### src/rtl/pattern_detector_param_if.sv
// Serial-detector bus: stream input, pattern control and match outputs.
// PATTERN_MASK_EN adds the pat_mask don't-care vector.
interface pattern_detector_param_if #(
  parameter int unsigned PAT_W = 3,
  parameter int unsigned CNT_W = 8
);
  logic             datain;
  logic             din_valid;
  logic             overlap_en;
  logic             pat_load;
  logic [PAT_W-1:0] pat_value;
`ifdef PATTERN_MASK_EN
  logic [PAT_W-1:0] pat_mask;
`endif
  logic             cnt_clr;
  logic             pattern_detected;
  logic [CNT_W-1:0] match_count;
  logic             count_sat;

  // Source of the stream and control
  modport master (
    output datain, din_valid, overlap_en, pat_load, pat_value,
`ifdef PATTERN_MASK_EN
    output pat_mask,
`endif
    output cnt_clr,
    input  pattern_detected, match_count, count_sat
  );

  // Detector side
  modport slave (
    input  datain, din_valid, overlap_en, pat_load, pat_value,
`ifdef PATTERN_MASK_EN
    input  pat_mask,
`endif
    input  cnt_clr,
    output pattern_detected, match_count, count_sat
  );
endinterface

### src/rtl/pattern_detector_param.sv
// Programmable PAT_W-bit serial pattern detector with saturating match count.
// Optional feature macro: PATTERN_MASK_EN (per-bit don't-care mask, reset all-ones).
module pattern_detector_param #(
  parameter int unsigned      PAT_W    = 3,
  parameter logic [PAT_W-1:0] PAT_INIT = PAT_W'(3'b101),
  parameter int unsigned      CNT_W    = 8
) (
  input  logic                      clk,
  input  logic                      rst_n,
  pattern_detector_param_if.slave   bus
);

  localparam int unsigned FILL_W = $clog2(PAT_W + 1);

  logic [PAT_W-1:0]  pat_q,   pat_d;
  logic [PAT_W-1:0]  shreg_q, shreg_d;
  logic [FILL_W-1:0] fill_q,  fill_d;
  logic              det_q,   det_d;
  logic [CNT_W-1:0]  cnt_q,   cnt_d;
  logic              sat_q,   sat_d;
`ifdef PATTERN_MASK_EN
  logic [PAT_W-1:0]  mask_q,  mask_d;
`endif

  logic              accept_c;
  logic              full_c;
  logic              match_c;
  logic [PAT_W-1:0]  shreg_nxt_c;

  // Match decision for the bit being accepted this cycle
  always_comb begin
    accept_c    = bus.din_valid & ~bus.pat_load;
    shreg_nxt_c = {shreg_q[PAT_W-2:0], bus.datain};
    full_c      = (fill_q >= FILL_W'(PAT_W - 1));
`ifdef PATTERN_MASK_EN
    match_c     = accept_c & full_c & (((shreg_nxt_c ^ pat_q) & mask_q) == '0);
`else
    match_c     = accept_c & full_c & (shreg_nxt_c == pat_q);
`endif
  end

  // Next state of pattern, history, fill and counters
  always_comb begin
    pat_d   = pat_q;
    shreg_d = shreg_q;
    fill_d  = fill_q;
    det_d   = match_c;
    cnt_d   = cnt_q;
    sat_d   = sat_q;
`ifdef PATTERN_MASK_EN
    mask_d  = mask_q;
`endif

    if (bus.pat_load) begin
      // Reload discards the incoming bit and restarts the history
      pat_d   = bus.pat_value;
`ifdef PATTERN_MASK_EN
      mask_d  = bus.pat_mask;
`endif
      shreg_d = '0;
      fill_d  = '0;
    end else if (bus.din_valid) begin
      if (match_c && !bus.overlap_en) begin
        shreg_d = '0;
        fill_d  = '0;
      end else begin
        shreg_d = shreg_nxt_c;
        if (fill_q != FILL_W'(PAT_W)) begin
          fill_d = fill_q + FILL_W'(1);
        end
      end
    end

    // Clear first so a coincident match counts as the first one
    if (bus.cnt_clr) begin
      cnt_d = '0;
      sat_d = 1'b0;
    end
    if (match_c) begin
      if (cnt_d == '1) begin
        sat_d = 1'b1;
      end else begin
        cnt_d = cnt_d + CNT_W'(1);
      end
    end
  end

  // State registers
  always_ff @(posedge clk or negedge rst_n) begin
    if (!rst_n) begin
      pat_q   <= PAT_INIT;
      shreg_q <= '0;
      fill_q  <= '0;
      det_q   <= 1'b0;
      cnt_q   <= '0;
      sat_q   <= 1'b0;
`ifdef PATTERN_MASK_EN
      mask_q  <= '1;
`endif
    end else begin
      pat_q   <= pat_d;
      shreg_q <= shreg_d;
      fill_q  <= fill_d;
      det_q   <= det_d;
      cnt_q   <= cnt_d;
      sat_q   <= sat_d;
`ifdef PATTERN_MASK_EN
      mask_q  <= mask_d;
`endif
    end
  end

  assign bus.pattern_detected = det_q;
  assign bus.match_count      = cnt_q;
  assign bus.count_sat        = sat_q;

endmodule

### src/flat_wrapper.sv
// flat-port wrapper written by rule: the top's interface ports become plain ports
module pattern_detector_param_flat 
#(
  parameter int unsigned      PAT_W    = 3,
  parameter logic [PAT_W-1:0] PAT_INIT = PAT_W'(3'b101),
  parameter int unsigned      CNT_W    = 8
)
  (clk, rst_n, bus_datain, bus_din_valid, bus_overlap_en, bus_pat_load, bus_pat_value, bus_cnt_clr, bus_pattern_detected, bus_match_count, bus_count_sat);
  pattern_detector_param_if #(.PAT_W(PAT_W), .CNT_W(CNT_W)) bus_i ();
  input  logic clk;
  input  logic rst_n;
  input wire logic [$bits(bus_i.datain)-1:0] bus_datain;
  input wire logic [$bits(bus_i.din_valid)-1:0] bus_din_valid;
  input wire logic [$bits(bus_i.overlap_en)-1:0] bus_overlap_en;
  input wire logic [$bits(bus_i.pat_load)-1:0] bus_pat_load;
  input wire logic [$bits(bus_i.pat_value)-1:0] bus_pat_value;
  input wire logic [$bits(bus_i.cnt_clr)-1:0] bus_cnt_clr;
  output wire logic [$bits(bus_i.pattern_detected)-1:0] bus_pattern_detected;
  output wire logic [$bits(bus_i.match_count)-1:0] bus_match_count;
  output wire logic [$bits(bus_i.count_sat)-1:0] bus_count_sat;
  assign bus_i.datain = bus_datain;
  assign bus_i.din_valid = bus_din_valid;
  assign bus_i.overlap_en = bus_overlap_en;
  assign bus_i.pat_load = bus_pat_load;
  assign bus_i.pat_value = bus_pat_value;
  assign bus_i.cnt_clr = bus_cnt_clr;
  assign bus_pattern_detected = bus_i.pattern_detected;
  assign bus_match_count = bus_i.match_count;
  assign bus_count_sat = bus_i.count_sat;
  pattern_detector_param #(.PAT_W(PAT_W), .PAT_INIT(PAT_INIT), .CNT_W(CNT_W)) u_core (.clk(clk), .rst_n(rst_n), .bus(bus_i));
endmodule
### config.mk
export PLATFORM = ihp-sg13g2
export DESIGN_NAME = pattern_detector_param_flat
export DESIGN_NICKNAME = d
export VERILOG_FILES = /design/src/rtl/pattern_detector_param_if.sv /design/src/rtl/pattern_detector_param.sv /design/src/flat_wrapper.sv
export SDC_FILE = /design/constraint.sdc
export NUM_CORES = 1
export LEC_CHECK = 0
export ABC_AREA = 1
export BUFFER_PORTS_ARGS = -buffer_cell sg13g2_buf_2
export CORE_AREA = 35 35 98 101
export DETAILED_ROUTE_END_ITERATION = 10
export DIE_AREA = 0 0 133 136
export MAX_ROUTING_LAYER = Metal4
export PLACE_DENSITY_LB_ADDON = 0.1
export SYNTH_ARGS = -nofsm -noshare
export SYNTH_HDL_FRONTEND = slang
export SYNTH_SLANG_ARGS = --single-unit
export TNS_END_PERCENT = 20
### constraint.sdc
create_clock -name clk -period 2.75 [get_ports clk]
set_clock_uncertainty 0.2 [all_clocks]
set_input_delay 0.4125 -clock clk [delete_from_list [all_inputs] [get_ports clk]]
set_output_delay 0.4125 -clock clk [all_outputs]
set_load 0.1 [all_outputs]
==> results by group, run 1 <==
Status
  • Status: finished clean

Final layout
  • Fraction of layout cells with a size suffix above 1: 0.236
  • Commonest cells after routing, fill and taps aside: sg13g2_buf_2 (24), sg13g2_inv_1 (17), sg13g2_dfrbpq_1 (17), sg13g2_nand2_1 (16)
  • Synthesis-to-layout area growth: 13.9%
  • Leading cell type in the layout, fill and taps excluded: sg13g2_buf_2
  • Count of inserted antenna diode cells: 0
  • Net total in the final layout: 132

Drt
  • DR WL Metal4: roughly 26 um
  • Final ANT Viol Nets: 0
  • Top Metal Used: Metal4
  • Average via count per standard cell: 5.20
  • Number of remaining DRC errors: 0
  • Violation count after the first detailed-route iteration: 20
  • Vias after detailed routing: ~640
  • Number of detailed-route iterations in the first pass: 4
  • Detailed Route WL: about 2700 um
  • Total length of routed Metal3 wires: between 1000 and 1500 um
  • Length of routed wiring on Metal2: between 1000 and 1500 um
  • Final routed wire length divided by cell count: between 20 and 25 um

Power and ir drop
  • PD cells: 266 mW/mm2
  • Leakage dissipation: between 100 and 150 nW
  • Total power after layout: 0.460 mW
  • Peak ir drop on the vdd network: ~1.3 mV

CTS
  • Number of buffers added for setup after CTS: 0
  • Root Buffer: sg13g2_buf_2
  • Level count of the clock H-tree: 2
  • Cts repair resizes: 0
  • Later-pin clock latency in the skew report: around 0.18 ns
  • Number of buffers inserted during clock tree synthesis: 5
  • Cts hold-fix bufs: 0
  • Buffer depth of the longest clock path: 2
  • Clock tree sinks: 17
  • Clock transition at the registers of the reported paths: ~0.05 ns
  • CTS tree: done

GRT
  • Number of antenna violations at the first check in global routing: 0
  • Pin count of the biggest net entering global routing: 9
  • Global-route wire length before repair: ~4000 um
  • Vias in the first global route: 652
  • Total global-route track usage: 0.0295
  • Total congestion overflow after global routing: 0

Worst setup path
  • CP startpoint kind: primary input
  • Type of element capturing the critical path: flop
  • Data required, critical path: roughly 2.6 ns
  • Largest fanout on the critical path: 6
  • Kind of critical path: in2reg
  • Worst path arrival time: between 1 and 1.5 ns

Synthesis
  • Compound-gate portion of the synthesized area: 0.0898
  • Simple-Gate Fraction of Synth Area: 0.217
  • Post-synthesis cell type with the largest combined area: sg13g2_dfrbpq_1
  • Register area share after synthesis: 0.550
  • Main combinational cell family by area after synthesis: simple AND/OR/NAND/NOR gates
  • Cell types with the largest area share after synthesis: sg13g2_dfrbpq_1 (55%), sg13g2_nand2_1 (7.7%), sg13g2_inv_1 (5.0%)
  • Gate count of the mapped netlist: between 90 and 100
  • Multiplexer share of the synthesized area: 0.0132
  • Nets in the synthesized netlist: 104
  • Xor/xnor cell area share of the yosys netlist: 0.0383
  • Portion of synthesized cell area occupied by the leading cell type: 0.550
  • Synth Cell Area: 0.00152 mm2
  • Register bit count reported by yosys: 17
  • Count of cell types in the netlist: 19
  • Synthesis warning total: 1
  • Synth Area per Inst: roughly 16 um2

Placement
  • Count of input and output buffers: 19
  • Post-DP HPWL: 2240 um
  • Final GP Congestion: roughly 0.58

Die
  • Inserted tap cell count: 0
  • X dimension of the die: around 130 um
  • Count of standard-cell rows: 16
  • Die Ht: about 140 um
  • Area inside the core boundary: around 0.0038 mm2
  • Die ar.: about 0.018 mm2
  • Num ports: 20
  • Starting density of the core: 0.398

STA
  • Setup repair after global routing missed its margin: false
  • Time the final worst path needs with I/O delays and setup: about 1.5 ns
  • Number of max-fanout violations in the final report: 0
  • Final worst-path cycle share: 0.530
  • Timing-limited maximum frequency: between 0.6 and 0.7 GHz
  • Max transition margin: 0.907
  • Setup total negative slack: 0 ns
  • Count of final setup violators: 0
  • Actual slew at the worst max-slew pin: roughly 0.23 ns
  • Final Slew Violations: 0
  • Final hold violations: 0

Worst hold path
  • Type of the tightest min-delay check: reg2reg

Job
  • Number of maximum-capacitance constraint violations: 0
[worst max-delay path, cell delays in order]
cell,delay (ns)
sg13g2_buf_2,0.08
sg13g2_inv_2,0.06
sg13g2_nand2_1,0.07
sg13g2_nor2b_1,0.10
sg13g2_nand3_1,0.14
sg13g2_nor3_2,0.14
sg13g2_nand3_1,0.23
sg13g2_nand2b_1,0.09
[area by class of cell]
class	count	area, um2
Sequential cell	17	833
Clock buffer	5	45.4
Timing Repair Buffer	22	194
Clock inverter	3	16.3
Multi-Input combinational cell	60	543
Inverter	16	94.3
Fill cell	240	2080
[Yosys cell counts]
cell / number
sg13g2_a21oi_1: 7
sg13g2_and2_1: 1
sg13g2_buf_16: 1
sg13g2_dfrbpq_1: 17
sg13g2_inv_1: 14
sg13g2_inv_2: 1
sg13g2_inv_4: 1
sg13g2_mux2_2: 1
sg13g2_nand2_1: 16
sg13g2_nand2b_1: 2
sg13g2_nand3_1: 4
sg13g2_nor2_1: 8
sg13g2_nor2_2: 1
sg13g2_nor2b_1: 4
sg13g2_nor3_1: 3
sg13g2_nor3_2: 1
sg13g2_o21ai_1: 8
sg13g2_xnor2_1: 3
sg13g2_xor2_1: 1
[per-layer routing]
layer   track usage  up-vias
Metal3       0.0365       10
Metal1            -      362
Metal4            0        0
Metal5            -        -
Metal2       0.0497      267
[where the power goes]
part	internal [mW]	total, mW	switching (mW)
sequential	0.340	0.343	0.00304
clock	0.0393	0.0926	0.0531
combinational	0.0103	0.0239	0.0136
total	0.390	0.460	0.0698
[logic make-up after synthesis]
| logic type | Yosys count |
|---|---|
| AND/OR/NAND/NOR | 40 |
| flip-flops | 17 |
| buffers and inverters | 17 |
| AO/OA/AOI/OAI | 15 |
| XOR/XNOR | 4 |
| multiplexers | 1 |
[worst paths after layout]
check                                            end                 start  depth (start not counted)  slack, ns
max                        u_core.bus.match_count[1]           bus_cnt_clr                          8       1.29
min                             u_core.bus.count_sat  u_core.bus.count_sat                          2       0.09
max reg2reg                u_core.bus.match_count[1]     u_core.shreg_q[0]                          6       1.43
min reg2reg                     u_core.bus.count_sat  u_core.bus.count_sat                          2       0.09
max in group asynchronous  u_core.bus.match_count[3]                 rst_n                          2       1.83
min in group asynchronous  u_core.bus.match_count[4]                 rst_n                          1       0.23
[per-stage QoR]
step / hold slack (ns) / setup WS [ns] / util / std cells / instance area, um2
5_1_grt: 0.114 / 1.23 / 0.454 / 123 / 1730
3_5_place_dp: 0.0841 / 1.12 / 0.438 / 115 / 1660
4_1_cts: 0.0993 / 1.30 / 0.454 / 123 / 1730
3_3_place_gp: 0.0851 / 1.17 / 0.438 / 115 / 1660
2_1_floorplan: 0.0821 / 1.29 / - / 94 / 1520
6_report: 0.0940 / 1.29 / 0.454 / 123 / 1730
[state kept, by name (all words and copies together) (netlist names)]
register and count:
u_core.bus.pattern_detected 1, u_core.bus.count_sat 1, u_core.bus.match_count 8, u_core.shreg_q 2
u_core.fill_q 2, u_core.pat_q 3
No activity file was read; power rests on OpenSTA's default activity.
==> run 2, diff against run 1 <==
- clock period: 2.75 -> 1.35 ns (I/O delays scaled with it)
==> run 2 against run 1 <==
  * Cell area up 10%
  * Final cell count up 12%
  * Clock power up 110%
  * Setup slack worse by 1.2 ns
  * Utilization up 4.7 points
  * Worst hold slack worse by 0.059 ns
  * Register-to-register slack worse by 1.3 ns
  * Sequential power up 110%
  * Critical endpoint is now u_core.bus.count_sat
  * Die area unchanged
  * Routed wire length up 5.2%
  * Largest power group unchanged
==> results by group, run 2 (synthesis gave the netlist of run 1 again) <==
CTS
  • Level count of the clock H-tree: 2
  • Root Buffer: sg13g2_buf_2
  • CTS tree: done
  • Later-pin clock latency in the skew report: between 0.15 and 0.2 ns
  • Clock transition at the registers of the reported paths: around 0.06 ns
  • Number of buffers inserted during clock tree synthesis: 5
  • Clock tree sinks: 17
  • Buffer depth of the longest clock path: 2

Power and ir drop
  • Switching part of the total: 0.157
  • Leakage dissipation: around 130 nW
  • Sw Pwr: between 0.15 and 0.2 mW
  • Flop pwr share: 0.734
  • Peak ir drop on the vdd network: a little under 4 mV
  • PD cells: slightly above 500 mW/mm2
  • Share of power burned in the clock network: 0.202
  • Internal cell power: approximately 0.81 mW
  • Comb pwr share: 0.064

Drt
  • Top Metal Used: Metal3
  • Detailed Route WL: between 2000 and 3000 um
  • Length of routed wiring on Metal2: 1470 um
  • Total length of routed Metal3 wires: around 1400 um
  • DR WL Metal4: 0 um
  • Number of detailed-route iterations in the first pass: 2
  • Violation count after the first detailed-route iteration: 12
  • Final ANT Viol Nets: 0
  • Number of remaining DRC errors: 0
  • Final routed wire length divided by cell count: 20.7 um
  • Vias after detailed routing: roughly 700
  • Average via count per standard cell: ~5.0

Worst setup path
  • Crit-path most repeated cell: sg13g2_nand3_1
  • Reg-to-reg endpoint: u_core.bus.count_sat
  • Largest fanout on the critical path: 5
  • Slowest-stage cell, CP: sg13g2_dfrbpq_2
  • RR Startpoint: u_core.shreg_q[0]
  • Type of element capturing the critical path: flop
  • Worst setup path start: u_core.shreg_q[0]
  • Data required, critical path: 1.21 ns
  • List of cells traversed by the critical path: xor2_1 -> nor2_2 -> nand3_1 -> nor3_2 -> nand3_1 -> buf_4 -> o21ai_1
  • Path depth of the worst reg2reg path: 7
  • Kind of critical path: reg2reg
  • Stage delay of the slowest cell on the critical path: about 0.21 ns
  • FF-to-FF setup slack: 0.10 ns
  • Worst path arrival time: roughly 1.1 ns
  • CP startpoint kind: flop
  • Capturing instance or port of the critical path: u_core.bus.count_sat

Final layout
  • Leading cell type in the layout, fill and taps excluded: sg13g2_buf_2
  • Flip-flop count of the largest register, all copies and words added: 8
  • Fraction of layout cells with a size suffix above 1: 0.283
  • Count of inserted antenna diode cells: 0
  • Commonest cells after routing, fill and taps aside: sg13g2_buf_2 (24), sg13g2_inv_1 (17), sg13g2_nand2_1 (16), sg13g2_buf_1 (12), sg13g2_dfrbpq_1 (9)
  • Synthesis-to-layout area growth: 25.7%
  • Net total in the final layout: around 150
  • Final non-filler cell area: roughly 0.0019 mm2
  • Core utilization of the finished layout: 0.501

GRT
  • Number of antenna violations at the first check in global routing: 0
  • Global-route wire length before repair: 4260 um
  • Total global-route track usage: 0.0313
  • Vias in the first global route: about 700
  • Pin count of the biggest net entering global routing: 9
  • Total congestion overflow after global routing: 0

Placement
  • Final GP Congestion: between 0.5 and 0.6
  • Post-DP HPWL: 2380 um
  • Count of input and output buffers: 19
  • Total placed instance area: roughly 0.0017 mm2
  • Place WS: 0.0359 ns

Die
  • Count of standard-cell rows: 16
  • Num ports: 20
  • Die Ht: ~140 um
  • Inserted tap cell count: 0
  • Area inside the core boundary: approximately 0.0038 mm2
  • Starting density of the core: 0.398
  • Die ar.: between 0.015 and 0.02 mm2
  • X dimension of the die: about 130 um

STA
  • Worst-case setup margin in the final layout: 0.105 ns
  • Setup repair after global routing missed its margin: true
  • Final hold violations: 0
  • Timing-limited maximum frequency: ~0.80 GHz
  • Time the final worst path needs with I/O delays and setup: roughly 1.2 ns
  • Actual slew at the worst max-slew pin: 0.228 ns
  • Final Slew Violations: 0
  • Count of final setup violators: 0
  • Final worst-path cycle share: 0.923
  • Number of max-fanout violations in the final report: 0
  • Max transition margin: 0.909

Status
  • Status: finished clean

Worst hold path
  • Type of the tightest min-delay check: in2reg
  • Hold Path Cell Cnt: 3

Job
  • Number of maximum-capacitance constraint violations: 0
[run 2: what timing repair did]
| action | in CTS | in global routing |
|---|---|---|
| setup endpoints to repair | 0 | 6 |
| gates resized for setup | 0 | 5 |
| hold buffers | 4 | 1 |
| setup buffers | 0 | 2 |
| endpoints found under the hold margin | 5 | 1 |
[run 2: cell type report]
class,instances,area (um2)
Fill cell,239,1900
Sequential cell,17,847
Clock inverter,3,16.3
Timing Repair Buffer,37,356
Multi-Input combinational cell,60,546
Clock buffer,5,45.4
Inverter,16,94.3
[run 2: worst min path at each step]
| stage | startpoint | to | slack, ns |
|---|---|---|---|
| finish | bus_overlap_en | u_core.fill_q[1] | 0.03 |
| detailed placement | u_core.bus.count_sat | u_core.bus.count_sat | 0.08 |
| global placement | u_core.bus.count_sat | u_core.bus.count_sat | 0.08 |
| floorplan | bus_pat_value[0] | u_core.pat_q[0] | 0.07 |
| global route | bus_overlap_en | u_core.fill_q[1] | 0.02 |
| CTS | bus_pat_value[1] | u_core.pat_q[1] | 0.003 |
[run 2: layer usage]
metal | up-vias | global-route usage
Metal2 | 287 | 0.0499
Metal3 | 0 | 0.0410
Metal5 | - | -
Metal1 | 397 | -
Metal4 | 0 | 0
[run 2: power groups by stage]
| stage | Clock [mW] | Sequential (mW) | Combinational [mW] |
|---|---|---|---|
| final | 0.194 | 0.704 | 0.0614 |
| after global routing | 0.217 | 0.703 | 0.0682 |
| after CTS | 0.201 | 0.700 | 0.0580 |
| after detailed placement | 0 | 0.711 | 0.0512 |
| after global placement | 0 | 0.711 | 0.0503 |
| after floorplan | 0 | 0.712 | 0.0290 |
[run 2: critical path, delay by kind of cell (launching register included)]
| kind | cells | cell delay, ns |
|---|---|---|
| AND/OR/NAND/NOR | 4 | 0.46 |
| flip-flops | 1 | 0.21 |
| XOR/XNOR | 1 | 0.11 |
| buffers and inverters | 1 | 0.10 |
| AO/OA/AOI/OAI | 1 | 0.04 |
[run 2: through the flow]
| stage | TNS [ns] | power (mW) | hold WS (ns) | cells |
|---|---|---|---|---|
| global route | -0.000496 | 0.988 | 0.0247 | 138 |
| floorplan | 0 | 0.741 | 0.0746 | 94 |
| CTS | 0 | 0.959 | 0.00331 | 135 |
| global placement | 0 | 0.761 | 0.0828 | 123 |
| finish | 0 | 0.959 | 0.0346 | 138 |
| detailed placement | 0 | 0.762 | 0.0819 | 123 |
==> run 3, diff against run 2 <==
- ABC_AREA: 1 -> default
- SLEW_MARGIN: default -> 20
==> run 3 against run 2 <==
  * Routed wire length increased by 4.8%
  * Critical endpoint is now u_core.bus.match_count[1]
  * Final cell count decreased by 8.0%
  * Sequential cell count unchanged
  * Largest power group unchanged
  * Largest cell class unchanged
  * Register-to-register slack improved by 0.03 ns
  * Count of clock-buffer cells in the layout unchanged
  * Critical path type is now in2reg
  * Combinational power decreased by 8.1%
  * Die area unchanged
==> results by group, run 3 <==
STA
  • Setup repair after global routing missed its margin: false
  • Timing-limited maximum frequency: just under 0.8 GHz
  • Final worst-path cycle share: 0.945
  • Max transition margin: 0.911
  • Number of max-fanout violations in the final report: 0
  • Count of final setup violators: 0
  • Final hold violations: 0
  • Actual slew at the worst max-slew pin: about 0.22 ns
  • Setup total negative slack: 0 ns
  • Time the final worst path needs with I/O delays and setup: about 1.3 ns
  • Final Slew Violations: 0

Synthesis
  • Post-synthesis cell type with the largest combined area: sg13g2_dfrbpq_1
  • Synth Area per Inst: roughly 18 um2
  • Portion of synthesized cell area occupied by the leading cell type: 0.541
  • Gate count of the mapped netlist: 87
  • Synthesis warning total: 1
  • Synth Cell Area: ~0.0015 mm2
  • Most frequent cells after synthesis: sg13g2_dfrbpq_1 (17), sg13g2_a21oi_1 (11), sg13g2_nor2_1 (9)
  • Most instantiated flip-flop cell in the synthesis netlist: sg13g2_dfrbpq_1
  • Count of cell types in the netlist: 22
  • Register bit count reported by yosys: 17
  • Register area share after synthesis: 0.541
  • Nets in the synthesized netlist: 97
  • Cell types with the largest area share after synthesis: sg13g2_dfrbpq_1 (54%), sg13g2_a21oi_1 (6.5%), sg13g2_nor2_1 (4.2%)
  • Most used standard cell by instance count after synthesis: sg13g2_dfrbpq_1

CTS
  • Level count of the clock H-tree: 2
  • Buffer depth of the longest clock path: 2
  • CTS tree: done
  • Later-pin clock latency in the skew report: between 0.15 and 0.2 ns
  • Clock transition at the registers of the reported paths: roughly 0.06 ns
  • Number of buffers inserted during clock tree synthesis: 5
  • Cts repair resizes: 0
  • Root Buffer: sg13g2_buf_2
  • Clock tree sinks: 17

Power and ir drop
  • Leakage dissipation: ~130 nW
  • Peak ir drop on the vdd network: 1.85 mV
  • PD cells: between 400 and 500 mW/mm2
  • Total power after layout: approximately 0.96 mW

Drt
  • Number of remaining DRC errors: 0
  • Number of detailed-route iterations in the first pass: 4
  • Detailed Route WL: between 2000 and 3000 um
  • Violation count after the first detailed-route iteration: 11
  • Vias after detailed routing: around 720
  • Final routed wire length divided by cell count: 23.6 um
  • Final ANT Viol Nets: 0
  • Average via count per standard cell: around 5.7

GRT
  • Total congestion overflow after global routing: 0
  • Pin count of the biggest net entering global routing: 9
  • Vias in the first global route: between 700 and 800
  • Total global-route track usage: 0.0325
  • Global-route wire length before repair: 4530 um
  • Number of antenna violations at the first check in global routing: 0

Worst hold path
  • Type of the tightest min-delay check: in2reg

Final layout
  • Synthesis-to-layout area growth: 24.5%
  • Leading cell type in the layout, fill and taps excluded: sg13g2_buf_2
  • Final non-filler cell area: around 0.0019 mm2
  • Fraction of layout cells with a size suffix above 1: 0.299
  • Net total in the final layout: between 100 and 150
  • Flip-flop count of the largest register, all copies and words added: 8
  • Commonest cells after routing, fill and taps aside: sg13g2_buf_2 (27), sg13g2_a21oi_1 (11), sg13g2_dfrbpq_1 (11), sg13g2_nor2_1 (9), sg13g2_inv_1 (9)
  • Count of inserted antenna diode cells: 0
  • Core utilization of the finished layout: 0.504

Worst setup path
  • Critical path's top delay family: buffers and inverters
  • CP startpoint kind: primary input
  • Slowest-stage cell, CP: sg13g2_dlygate4sd3_1
  • Stage delay of the slowest cell on the critical path: 0.36 ns
  • Worst path arrival time: roughly 1.2 ns
  • FF-to-FF setup slack: roughly 0.13 ns
  • Kind of critical path: in2reg
  • List of cells traversed by the critical path: dlygate4sd3_1 -> buf_2 -> nor4_2 -> buf_1 -> nor2_1 -> a21oi_1
  • Largest fanout on the critical path: 8
  • Data required, critical path: around 1.2 ns
  • WP buf/inv: 3
  • Type of element capturing the critical path: flop

Die
  • Die Ht: about 140 um
  • Die ar.: 0.0181 mm2
  • Num ports: 20
  • X dimension of the die: between 100 and 150 um
  • Count of standard-cell rows: 16
  • Area inside the core boundary: roughly 0.0038 mm2
  • Starting density of the core: 0.405
  • Inserted tap cell count: 0

Job
  • Number of maximum-capacitance constraint violations: 0

Placement
  • Total placed instance area: approximately 0.0017 mm2
  • Post-DP HPWL: between 2000 and 2500 um
  • Count of input and output buffers: 19
  • Final GP Congestion: approximately 0.58

Status
  • Status: finished clean
## run 3: where the power goes
group	switching [mW]	internal, mW
clock	0.120	0.0803
sequential	0.00714	0.692
combinational	0.0271	0.0294
## run 3: final cells by class
type,instances,area (um2)
Multi-Input combinational cell,62,637
Sequential cell,17,844
Clock buffer,5,45.4
Clock inverter,3,16.3
Fill cell,222,1890
Inverter,6,32.7
Timing Repair Buffer,34,341
## run 3: cells by family (layout without fill, tap and decap cells)
logic type / Yosys count / after routing / synth area share
AO/OA/AOI/OAI: 19 / 19 / 0.116
XOR/XNOR: 6 / 6 / 0.0566
buffers and inverters: 8 / 48 / 0.0519
flip-flops: 17 / 17 / 0.541
multiplexers: 1 / 1 / 0.0118
AND/OR/NAND/NOR: 36 / 36 / 0.223
## run 3: per-layer routing
metal	wire length [um]	share of wire	vias to the layer above	track usage
Metal1	-	-	385	-
Metal5	0	0	-	-
Metal4	12	0.0040	0	0
Metal3	1400	0.47	4	0.0416
Metal2	1580	0.53	332	0.0532
## run 3: final timing paths
| path | start | end | cells after the start |
|---|---|---|---|
| min reg2reg | u_core.bus.count_sat | u_core.bus.count_sat | 2 |
| max | bus_cnt_clr | u_core.bus.match_count[1] | 6 |
| max in group asynchronous | rst_n | u_core.pat_q[1] | 3 |
| min | bus_din_valid | u_core.fill_q[1] | 3 |
| max reg2reg | u_core.pat_q[0] | u_core.bus.match_count[6] | 6 |
| min in group asynchronous | rst_n | u_core.shreg_q[1] | 2 |
## run 3: what timing repair did
| action | in CTS | in global routing |
|---|---|---|
| hold buffers | 5 | 1 |
| endpoints found under the setup margin | 0 | 2 |
| endpoints found under the hold margin | 5 | 3 |
| setup buffers | 0 | 1 |
## run 3: through the flow
stage	std cells	hold WS [ns]	setup slack, ns
after floorplan	87	0.0552	0.00261
final	127	0.0164	0.0745
after CTS	125	0.00372	0.0803
after global routing	127	0.00491	0.0290
after detailed placement	112	0.0861	0.0477
after global placement	112	0.0835	0.0467
## run 3: worst reg2reg max path: stages (launching register included)
cell	delay, ns
sg13g2_dfrbpq_1	0.20
sg13g2_xnor2_1	0.11
sg13g2_nor4_2	0.17
sg13g2_buf_2	0.14
sg13g2_buf_2	0.10
sg13g2_a21oi_1	0.08
sg13g2_nor3_2	0.10
